**src/rtl/layer_output_packer_if.sv**
```systemverilog
// Handshake bundle between the serialized output layer (master) and the
// output packer (slave). The packer's outputs feed the argmax stage.
interface layer_output_packer_if #(
  parameter int data_width = 16,
  parameter int no_inputs  = 10
);
  logic                              valid_input;
  logic [data_width-1:0]             data_in;
  logic                              last_input;
  logic                              valid_output;
  logic [data_width*no_inputs-1:0]   my_output;
  logic                              frame_error;
  logic [31:0]                       element_count;

  modport master (
    output valid_input, data_in, last_input,
    input  valid_output, my_output, frame_error, element_count
  );

  modport slave (
    input  valid_input, data_in, last_input,
    output valid_output, my_output, frame_error, element_count
  );
endinterface

```
**src/rtl/layer_output_packer.sv**
```systemverilog
// Serial-to-parallel packer: gathers no_inputs score words into one frame,
// checks alignment against last_input, and strobes the finished frame.
// Optional macro PACKER_RELU_EN: clamp negative (two's-complement) scores
// to zero before storing them.
module layer_output_packer #(
  parameter int data_width = 16,
  parameter int no_inputs  = 10
) (
  input  logic                 clk,
  input  logic                 rst,
  layer_output_packer_if.slave bus
);
  localparam int idx_w = (no_inputs > 2) ? $clog2(no_inputs) : 1;
  localparam logic [31:0] last_idx = 32'(no_inputs - 1);

  logic [data_width-1:0]           work_buf [no_inputs-1];
  logic [31:0]                     cnt_q;
  logic [data_width-1:0]           elem_in;
  logic [data_width*no_inputs-1:0] frame_next;
  logic [data_width*no_inputs-1:0] out_q;
  logic                            valid_q;
  logic                            err_q;
  logic                            at_last_slot;

`ifdef PACKER_RELU_EN
  assign elem_in = bus.data_in[data_width-1] ? '0 : bus.data_in;
`else
  assign elem_in = bus.data_in;
`endif

  assign at_last_slot = (cnt_q == last_idx);

  // Full frame as it would look if the current word completes it.
  always_comb begin
    frame_next = '0;
    for (int k = 0; k < no_inputs - 1; k++) begin
      frame_next[k*data_width +: data_width] = work_buf[k];
    end
    frame_next[(no_inputs-1)*data_width +: data_width] = elem_in;
  end

  // Working buffer holds partial-frame slots; contents are don't-care after reset.
  always_ff @(posedge clk) begin
    if (bus.valid_input && !at_last_slot && !bus.last_input) begin
      work_buf[cnt_q[idx_w-1:0]] <= elem_in;
    end
  end

  // Element counter, frame register and one-cycle status strobes.
  always_ff @(posedge clk or posedge rst) begin
    if (rst) begin
      cnt_q   <= '0;
      out_q   <= '0;
      valid_q <= 1'b0;
      err_q   <= 1'b0;
    end else begin
      valid_q <= 1'b0;
      err_q   <= 1'b0;
      if (bus.valid_input) begin
        if (at_last_slot) begin
          cnt_q <= '0;
          if (bus.last_input) begin
            out_q   <= frame_next;
            valid_q <= 1'b1;
          end else begin
            err_q <= 1'b1;
          end
        end else if (bus.last_input) begin
          cnt_q <= '0;
          err_q <= 1'b1;
        end else begin
          cnt_q <= cnt_q + 32'd1;
        end
      end
    end
  end

  assign bus.valid_output  = valid_q;
  assign bus.frame_error   = err_q;
  assign bus.my_output     = out_q;
  assign bus.element_count = cnt_q;
endmodule

```
**src/flat_wrapper.sv**
```systemverilog
// flat-port wrapper written by rule: the top's interface ports become plain ports
module layer_output_packer_flat 
#(
  parameter int data_width = 16,
  parameter int no_inputs  = 10
)
  (clk, rst, bus_valid_input, bus_data_in, bus_last_input, bus_valid_output, bus_my_output, bus_frame_error, bus_element_count);
  layer_output_packer_if #(.data_width(data_width), .no_inputs(no_inputs)) bus_i ();
  input  logic clk;
  input  logic rst;
  input wire logic [$bits(bus_i.valid_input)-1:0] bus_valid_input;
  input wire logic [$bits(bus_i.data_in)-1:0] bus_data_in;
  input wire logic [$bits(bus_i.last_input)-1:0] bus_last_input;
  output wire logic [$bits(bus_i.valid_output)-1:0] bus_valid_output;
  output wire logic [$bits(bus_i.my_output)-1:0] bus_my_output;
  output wire logic [$bits(bus_i.frame_error)-1:0] bus_frame_error;
  output wire logic [$bits(bus_i.element_count)-1:0] bus_element_count;
  assign bus_i.valid_input = bus_valid_input;
  assign bus_i.data_in = bus_data_in;
  assign bus_i.last_input = bus_last_input;
  assign bus_valid_output = bus_i.valid_output;
  assign bus_my_output = bus_i.my_output;
  assign bus_frame_error = bus_i.frame_error;
  assign bus_element_count = bus_i.element_count;
  layer_output_packer #(.data_width(data_width), .no_inputs(no_inputs)) u_core (.clk(clk), .rst(rst), .bus(bus_i));
endmodule
```
**config.mk**
```make
export PLATFORM = asap7
export DESIGN_NAME = layer_output_packer_flat
export DESIGN_NICKNAME = d
export VERILOG_FILES = /design/src/rtl/layer_output_packer_if.sv /design/src/rtl/layer_output_packer.sv /design/src/flat_wrapper.sv
export SDC_FILE = /design/constraint.sdc
export NUM_CORES = 1
export LEC_CHECK = 0
export BUFFER_PORTS_ARGS = -buffer_cell BUFx4_ASAP7_75t_R
export CORE_ASPECT_RATIO = 0.8
export CORE_MARGIN = 2
export CORE_UTILIZATION = 50
export CORNER = TC
export DETAILED_ROUTE_END_ITERATION = 12
export MAX_ROUTING_LAYER = M5
export PLACE_DENSITY = 0.79
export SYNTH_ARGS = -nofsm -noshare
export SYNTH_HDL_FRONTEND = slang
export SYNTH_SLANG_ARGS = --single-unit
```
**constraint.sdc**
```tcl
# times in ps, capacitances in fF
create_clock -name clk -period 580 [get_ports clk]
set_input_delay 87 -clock clk [delete_from_list [all_inputs] [get_ports clk]]
set_output_delay 87 -clock clk [all_outputs]
set_load 5 [all_outputs]
```
# Word level (Yosys, flattened, before mapping)
# Memory sizes are Yosys's and may differ from the RTL's. A register that Yosys moved wholly into a read port is not among the register bits.
# Cells that the tools add are included.
# word_totals
register_bits	194
wordCells	22
ram_bits	144
input_bits	20
n_memories	1
# classes
reduce_logical	5
eq_ne	1
muxes	10
add_sub_neg	1
# mem_list
memory	depth	word_bits	read_ports	rd_ports_with_merged_regs	write_ports	line	source
u_core.work_buf	9	16	9	9	1	layer_output_packer.sv:16	logic [data_width-1:0] work_buf [no_inputs-1];
# op_table
operator	n
2-to-1 mux 32 bit	2
adder 32 x 1 -> 32 bit, second input constant	1
== test 32 x 4 -> 1 bit, second input constant	1
2-to-1 mux 1 bit	8
AND reduction 3 bit	1
logical AND 1 bit	2
logical NOT 1 bit	2

# Depth between registers and ports, before layout
# Gate-level depths: netlist (run 1).
# depth
word_depth	6
ltp_mapped	8

# Worst setup path before layout (run 1)
# Ideal clock, no wire load.
# synth_path
path_type	input to register
start	in bus_valid_input
end	reg u_core.cnt_q[27] (netlist: u_core.bus.element_count[27])
n_path_buf	2
path_slack_ps	241.7
required_time_ps	556.5
cell_stages	7
arrival_ps	314.8
cell_sequence	BUFx2 INVx1 OR4x1 BUFx3 OR4x1 OR3x1 AOI21x1
# synth_rtl
element	line	source
start, declared	flat_wrapper.sv:11	input wire logic [$bits(bus_i.valid_input)-1:0] bus_valid_input;
end signal, assigned	layer_output_packer.sv:72	cnt_q <= cnt_q + 32'd1;
end, declared	layer_output_packer.sv:17	logic [31:0] cnt_q;

# Final worst setup path (run 1)
# layout_path
start	reg u_core.cnt_q[16] (netlist: u_core.bus.element_count[16])
end	reg u_core.out_q[146] (netlist: u_core.bus.my_output[146])
# layout_between
elab_chain_len	2
# layout_lines
element	line	source
== test 32 x 4 -> 1 bit	layer_output_packer.sv:31	assign at_last_slot = (cnt_q == last_idx);
AND reduction 3 bit (no line)	-	
end signal, assigned	layer_output_packer.sv:63	out_q <= frame_next;
end, declared	layer_output_packer.sv:20	logic [data_width*no_inputs-1:0] out_q;
# No other way between the ends.
# A chain may end at the register's enable or synchronous reset.

==> results of run 1 <==
per-layer routing:
metal / part of all wire / vias up
M4: 0.13 / 150
M6: 0 / 0
M3: 0.47 / 911
M5: 0.028 / 0
M2: 0.37 / 7392
M7: 0 / -
M1: - / 4841
power groups by stage:
stage          sequential (mW)  combinational [mW]  clock [mW]
2_1_floorplan             1.27               0.841           0
3_3_place_gp              1.29                1.20           0
3_5_place_dp              1.29                1.21           0
4_1_cts                   1.27                1.21       0.470
5_1_grt                   1.28                1.25       0.489
6_report                  1.27                1.20       0.469
stage by stage:
stage / std cells / worst slack (ps) / hold WS [ps]
after floorplan: 1576 / 236 / 66.3
after global placement: 1849 / 156 / 67.0
after detailed placement: 1849 / 153 / 67.3
after CTS: 1881 / 147 / 22.5
after global routing: 1881 / 137 / 6.03
final: 1881 / 149 / 10.8
sequential cells by signal, indices dropped and copies added, names as in the netlist:
register and flops:
u_core.bus.my_output 16, u_core.bus.element_count 32, u_core.bus.frame_error 1, bus_my_output 144
u_core.bus.valid_output 1, u_core.work_buf 144
worst reg2reg max path, delay by kind of cell (launching register included):
| family | cells | stage delay, ps |
|---|---|---|
| and+or+nand+nor | 4 | 233 |
| DFF | 1 | 88 |
| AOI/OAI and AO/OA | 1 | 21 |
| buffers and inverters | 1 | 70 |
layout make-up:
type                    count  area [um^2]  area share
tie cells                 194         8.49      0.0354
well taps                 132         3.85      0.0161
clock inverters             7        0.554     0.00231
repair buffers            236         24.1       0.101
clock buffers              25         6.37      0.0266
flip-flops and latches    338          116       0.482
inverters                 197         8.69      0.0363
multi-input cells         752         72.0       0.300
logic make-up after synthesis:
kind of cell | after synthesis
and+or+nand+nor | 413
DFF | 338
AOI/OAI and AO/OA | 324
buffers and inverters | 292
xor gates and xnor gates | 15
other | 1
final timing paths:
path | startpoint | to | slack, ps | cells past startpoint
worst max-delay path | u_core.bus.element_count[16] | u_core.bus.my_output[146] | 149 | 6
worst min-delay path | rst | bus_my_output[58] | 11 | 2
worst max register to register | u_core.bus.element_count[16] | u_core.bus.my_output[146] | 149 | 6
worst min register to register | u_core.work_buf[8][15] | bus_my_output[143] | 60 | 2
max in group asynchronous | rst | bus_my_output[95] | 396 | 3
min in group clk | bus_valid_input | u_core.bus.frame_error | 36 | 2
cell usage in the layout, fill, tap and decap left out, types with 6 or more instances in the layout:
cell,n
OAI21x1,12
BUFx6f,6
AND4x1,11
INVx1,195
AND3x1,12
DFFHQNx1,144
AO21x1,81
AND5x1,7
NOR2x1,83
BUFx16f,16
OR3x1,17
DFFASRHQNx1,194
OR5x1,10
AND2x2,19
OR4x1,17
NAND2x1,214
BUFx3,17
XNOR2x2,11
OR2x2,20
BUFx4,213
OA21x2,225
TIEHIx1,194
==> reports/results.ini, run 1 <==
[power]
combPwrFrac=0.408
switching_share=0.343
fin_total_pwr_mw=2.94
peakVddDrop_v=0.00376
switchingPower_mw=1.01
seqPwrFrac=0.432
p_int_mw=1.93
p_leak_nw=187
clkPwrFrac=0.160
p_per_area_nw_per_um2=12300

[worst_setup_path]
cp_data_required_time_ps=649
startpoint_type=register
crit_buf_inv=1
cp_max_fo=35
path_delay_family=simple AND/OR/NAND/NOR gates
crit_arrival_ps=499
path_class=register to register
critPathCaptureType=register
worstPathCellList=AND4x1 > AND5x1 > AND5x2 > BUFx3 > OR2x2 > OA21x2
cpPeakStageDelay_ps=111
cpMaxStageDelayCell=AND5x2

[yosys]
yosysMostFrequentCell=OA21x2
yosys.area_share.adder=0
ys_top_cells_by_area=DFFASRHQNx1 36%, DFFHQNx1 21%, OA21x2 11%
syn_inst=1383
synth_xor_area_frac=0.0121
syn_avg_cell_area_um2=0.148
synthTopCellsByCount=225 x OA21x2, 214 x NAND2x1, 196 x INVx1
synth_area_um2=204
synth_comb_area_leader=simple AND/OR/NAND/NOR gates
synth_compound_area_frac=0.158
synth_flop_cell=DFFASRHQNx1
async_reset_ff_frac=0.574
yosys.area_share.simple=0.183
yosys_warnings=2
synth_cell_type_count=30
seq_area_frac_synth=0.566
synth_top_area_frac=0.360
synth_seq_cells=338
yosysTopAreaCell=DFFASRHQNx1

[grt]
grt_util_m3=0.176
grt-ovfl-total=0
grt_util_m4=0.0312
grt-busiest-layer=M2
grt_pass1_wl_um=6720
grt_pass1_vias=11600
grt_util_m2=0.221
grt_usage=0.117
grt_max_degree=83

[place]
place_area_um2=233
globalplace.congestion=0.642
dp_hpwl_um=3120
numPortBuffers=213

[drt]
postRouteAntennaNets=0
wl_m2_um=1690
drc=0
avgViaCountPerCell=7.07
drtPass1Iterations=4
routed_wl_um=4500
m3WireLength_um=2100
dr.first_iter.drc_count=418
m4_length_um=597
wl_per_cell_um=2.39
vias=13300

[run_status]
status=finished with violations
violations=slew limit

[die]
die_h_um=22.1
dieArea_um2=587
die_w_um=26.6
start_util=0.509
coreArea_um2=401
row_count=66
io_pins=214

[clock_network]
cts_sinks=338
htreeDepth=1
post_cts_resized=0
path_clk_slew_ps=17
hold_buffers=0
postCtsSetupBuffers=0
cts_tree=done
root_buffer=BUFx8
clock_latency_ps=89
cts_buffers=18
cts_buffer_depth=3

[cells_and_area]
utilization=0.597
nets=1757
drive_gt1_frac=0.314
fillCellCount=2000
area_growth_pct=17.3
diodes=0
fin_area_um2=240

[sta]
relSlewSlack=-0.0198
tns_ps=0
max_freq_ghz=2.32
finalCriticalPeriod_ps=431
setup_viol_count_final=0
finalCritPeriodShare=0.742
finalMaxSlewViolations=12
worstMarginPinSlew_ps=326
hold_viol_final=0
finClkSkew_ps=10.2
rsz0062_at_grt=false

[hold_path]
hp-class=input port to async pin

[flow_run]
cap_violations=0

No activity file was read; power rests on OpenSTA's default activity.
==> run 2, diff against run 1 <==
Settings changed: ABC_AREA set to 1, PLACE_DENSITY 0.79 to 0.76.
Clock period 580 ps to 420 ps, I/O delays scaled along.
==> reports/results.ini, run 2 <==
[drt]
drtPass1Iterations=6  ; +2
routed_wl_um=4910  ; +8.9%
wl_m2_um=1900  ; +13%
m3WireLength_um=2310  ; +10%
avgViaCountPerCell=6.58  ; -6.8%
wl_per_cell_um=2.22  ; -7.3%
drc=0  ; unchanged
vias=14600  ; +9.4%
postRouteAntennaNets=0  ; unchanged
m4_length_um=552  ; -7.5%
dr.first_iter.drc_count=366  ; -12%

[sta]
finalMaxSlewViolations=0  ; -12
tns_ps=0  ; unchanged
whs_ps=6.58  ; -4.21 ps
finClkSkew_ps=10.8  ; +0.608 ps
rsz0062_at_grt=false
max_freq_ghz=2.59  ; +12%
finalCritPeriodShare=0.918  ; +0.176
worstMarginPinSlew_ps=183  ; -143 ps
hold_viol_final=0  ; unchanged
finalCriticalPeriod_ps=386  ; -45.0 ps
setup_viol_count_final=0  ; unchanged
relSlewSlack=0.427  ; +0.447

[yosys]
synth_seq_cells=338  ; unchanged
synth_top_area_frac=0.314  ; -0.0462
synth_cell_type_count=28  ; -6.7%
ys_top_cells_by_area=DFFASRHQNx1 31%, DFFHQNx1 18%, OAI21x1 11%
synth_flop_cell=DFFASRHQNx1
synth_area_um2=234  ; +15%
yosys_warnings=2  ; unchanged
synthTopCellsByCount=348 x INVx1, 287 x NAND2x1, 229 x OAI21x1
syn_inst=1706  ; +23%
async_reset_ff_frac=0.574  ; unchanged
syn_avg_cell_area_um2=0.137  ; -7.0%
seq_area_frac_synth=0.493  ; -0.0726
yosysTopAreaCell=DFFASRHQNx1
yosysMostFrequentCell=INVx1

[die]
die_w_um=28.2  ; +6.0%
start_util=0.506  ; -0.00264
die_h_um=23.4  ; +5.8%
row_count=71  ; +7.6%
io_pins=214  ; unchanged
coreArea_um2=463  ; +15%
dieArea_um2=659  ; +12%

[run_status]
status=finished clean

[clock_network]
path_clk_slew_ps=17  ; about the same
cts_tree=done
clock_latency_ps=92  ; +3 ps
cts_buffer_depth=3  ; unchanged
cts_buffers=19  ; +1
root_buffer=BUFx8
post_cts_resized=0  ; unchanged
htreeDepth=1  ; unchanged
cts_sinks=338  ; unchanged

[cells_and_area]
area_growth_pct=14.9
diodes=0  ; unchanged
regArea_um2=116  ; unchanged
fillCellCount=2397  ; +20%
layout.cells.most_common=INVx1
multi_input_area_um2=92.3  ; +28%
nets=2076  ; +18%
drive_gt1_frac=0.159  ; -0.155
mostFrequentLayoutCells=347 x INVx1, 287 x NAND2x1, 229 x OAI21x1, 213 x BUFx4

[worst_setup_path]
critPathCaptureType=register
path_class=register to register
crit_arrival_ps=464  ; -35 ps
startpoint_type=register
cp_data_required_time_ps=498  ; -150 ps
cp_max_fo=65  ; +86%

[place]
globalplace.congestion=0.597  ; -7.0%
numPortBuffers=213  ; unchanged
dp_hpwl_um=3580  ; +15%

[grt]
grt-ovfl-total=0  ; unchanged
grt_pass1_vias=13300  ; +15%
grt_max_degree=66  ; -20%
grt_pass1_wl_um=7530  ; +12%
grt_usage=0.116  ; -0.00143

[hold_path]
hp-class=input port to async pin

[flow_run]
cap_violations=0  ; unchanged

[power]
p_per_area_nw_per_um2=8660  ; -29%
p_leak_nw=216  ; +16%
peakVddDrop_v=0.00350  ; -7.0%

[run 2: cell families (layout without fill, tap and decap cells)]
group,after synthesis,in the layout,share of synthesized area
other,1,194,0.000187
AO/OA/AOI/OAI,329,329,0.153
flip-flops,338,338,0.493
AND/OR/NAND/NOR,573,573,0.241
buffers and inverters,465,634,0.112
[run 2: cell type report]
type                            count  area share
Sequential cell                   338       0.429
Multi-Input combinational cell    902       0.343
Tap cell                          142      0.0154
Timing Repair Buffer              244      0.0949
Tie cell                          194      0.0315
Clock inverter                      7     0.00238
Clock buffer                       26      0.0249
Inverter                          357      0.0588
[run 2: where the power goes]
part           switching, mW  internal (mW)
logic                  0.289          0.188
clock network          0.337          0.340
registers             0.0871           1.09
total                  0.713           1.62
[run 2: critical path, cell delays in order, from the launching register on]
cell and delay [ps]:
DFFASRHQNx1 88, NAND2x1 29, NOR2x1 17, NAND2x1 17
NOR2x1 23, NAND2x2 23, NOR2x2 36, BUFx10 55
NAND2x1 36, OAI21x1 16
[run 2: metal layers]
| metal | vias to the layer above | global-route usage | share of wire |
|---|---|---|---|
| M1 | 5608 | - | - |
| M2 | 7994 | 0.217 | 0.39 |
| M3 | 803 | 0.175 | 0.47 |
| M4 | 145 | 0.0287 | 0.11 |
| M5 | 0 | 0.0135 | 0.030 |
| M6 | 0 | - | 0 |
| M7 | - | - | 0 |
[run 2: path summary, 6_finish.rpt]
check	start	endpoint	slack [ps]	cells after the start
min	rst	u_core.bus.element_count[19]	7	3
min reg2reg	bus_my_output[93]	bus_my_output[93]	56	1
min in group clk	bus_last_input	u_core.bus.frame_error	17	3
max	u_core.bus.element_count[15]	bus_my_output[70]	34	9
max reg2reg	u_core.bus.element_count[15]	bus_my_output[70]	34	9
max in group asynchronous	rst	bus_my_output[73]	244	4
[run 2: what timing repair did]
item / CTS / global route
hold buffers: 1 / 0
setup buffers: 0 / 0
hold endpoints to repair: 8 / 0
[run 2: through the flow]
step	instances	instance area, um^2	util	worst slack [ps]	power, mW
3_3_place_gp	2176	262	0.566	67.6	1.68
4_1_cts	2210	269	0.582	53.6	2.34
6_report	2210	269	0.582	34.4	2.33
3_5_place_dp	2176	262	0.566	61.8	1.68
2_1_floorplan	1899	243	-	99.9	1.59
5_1_grt	2210	269	0.582	28.2	2.40
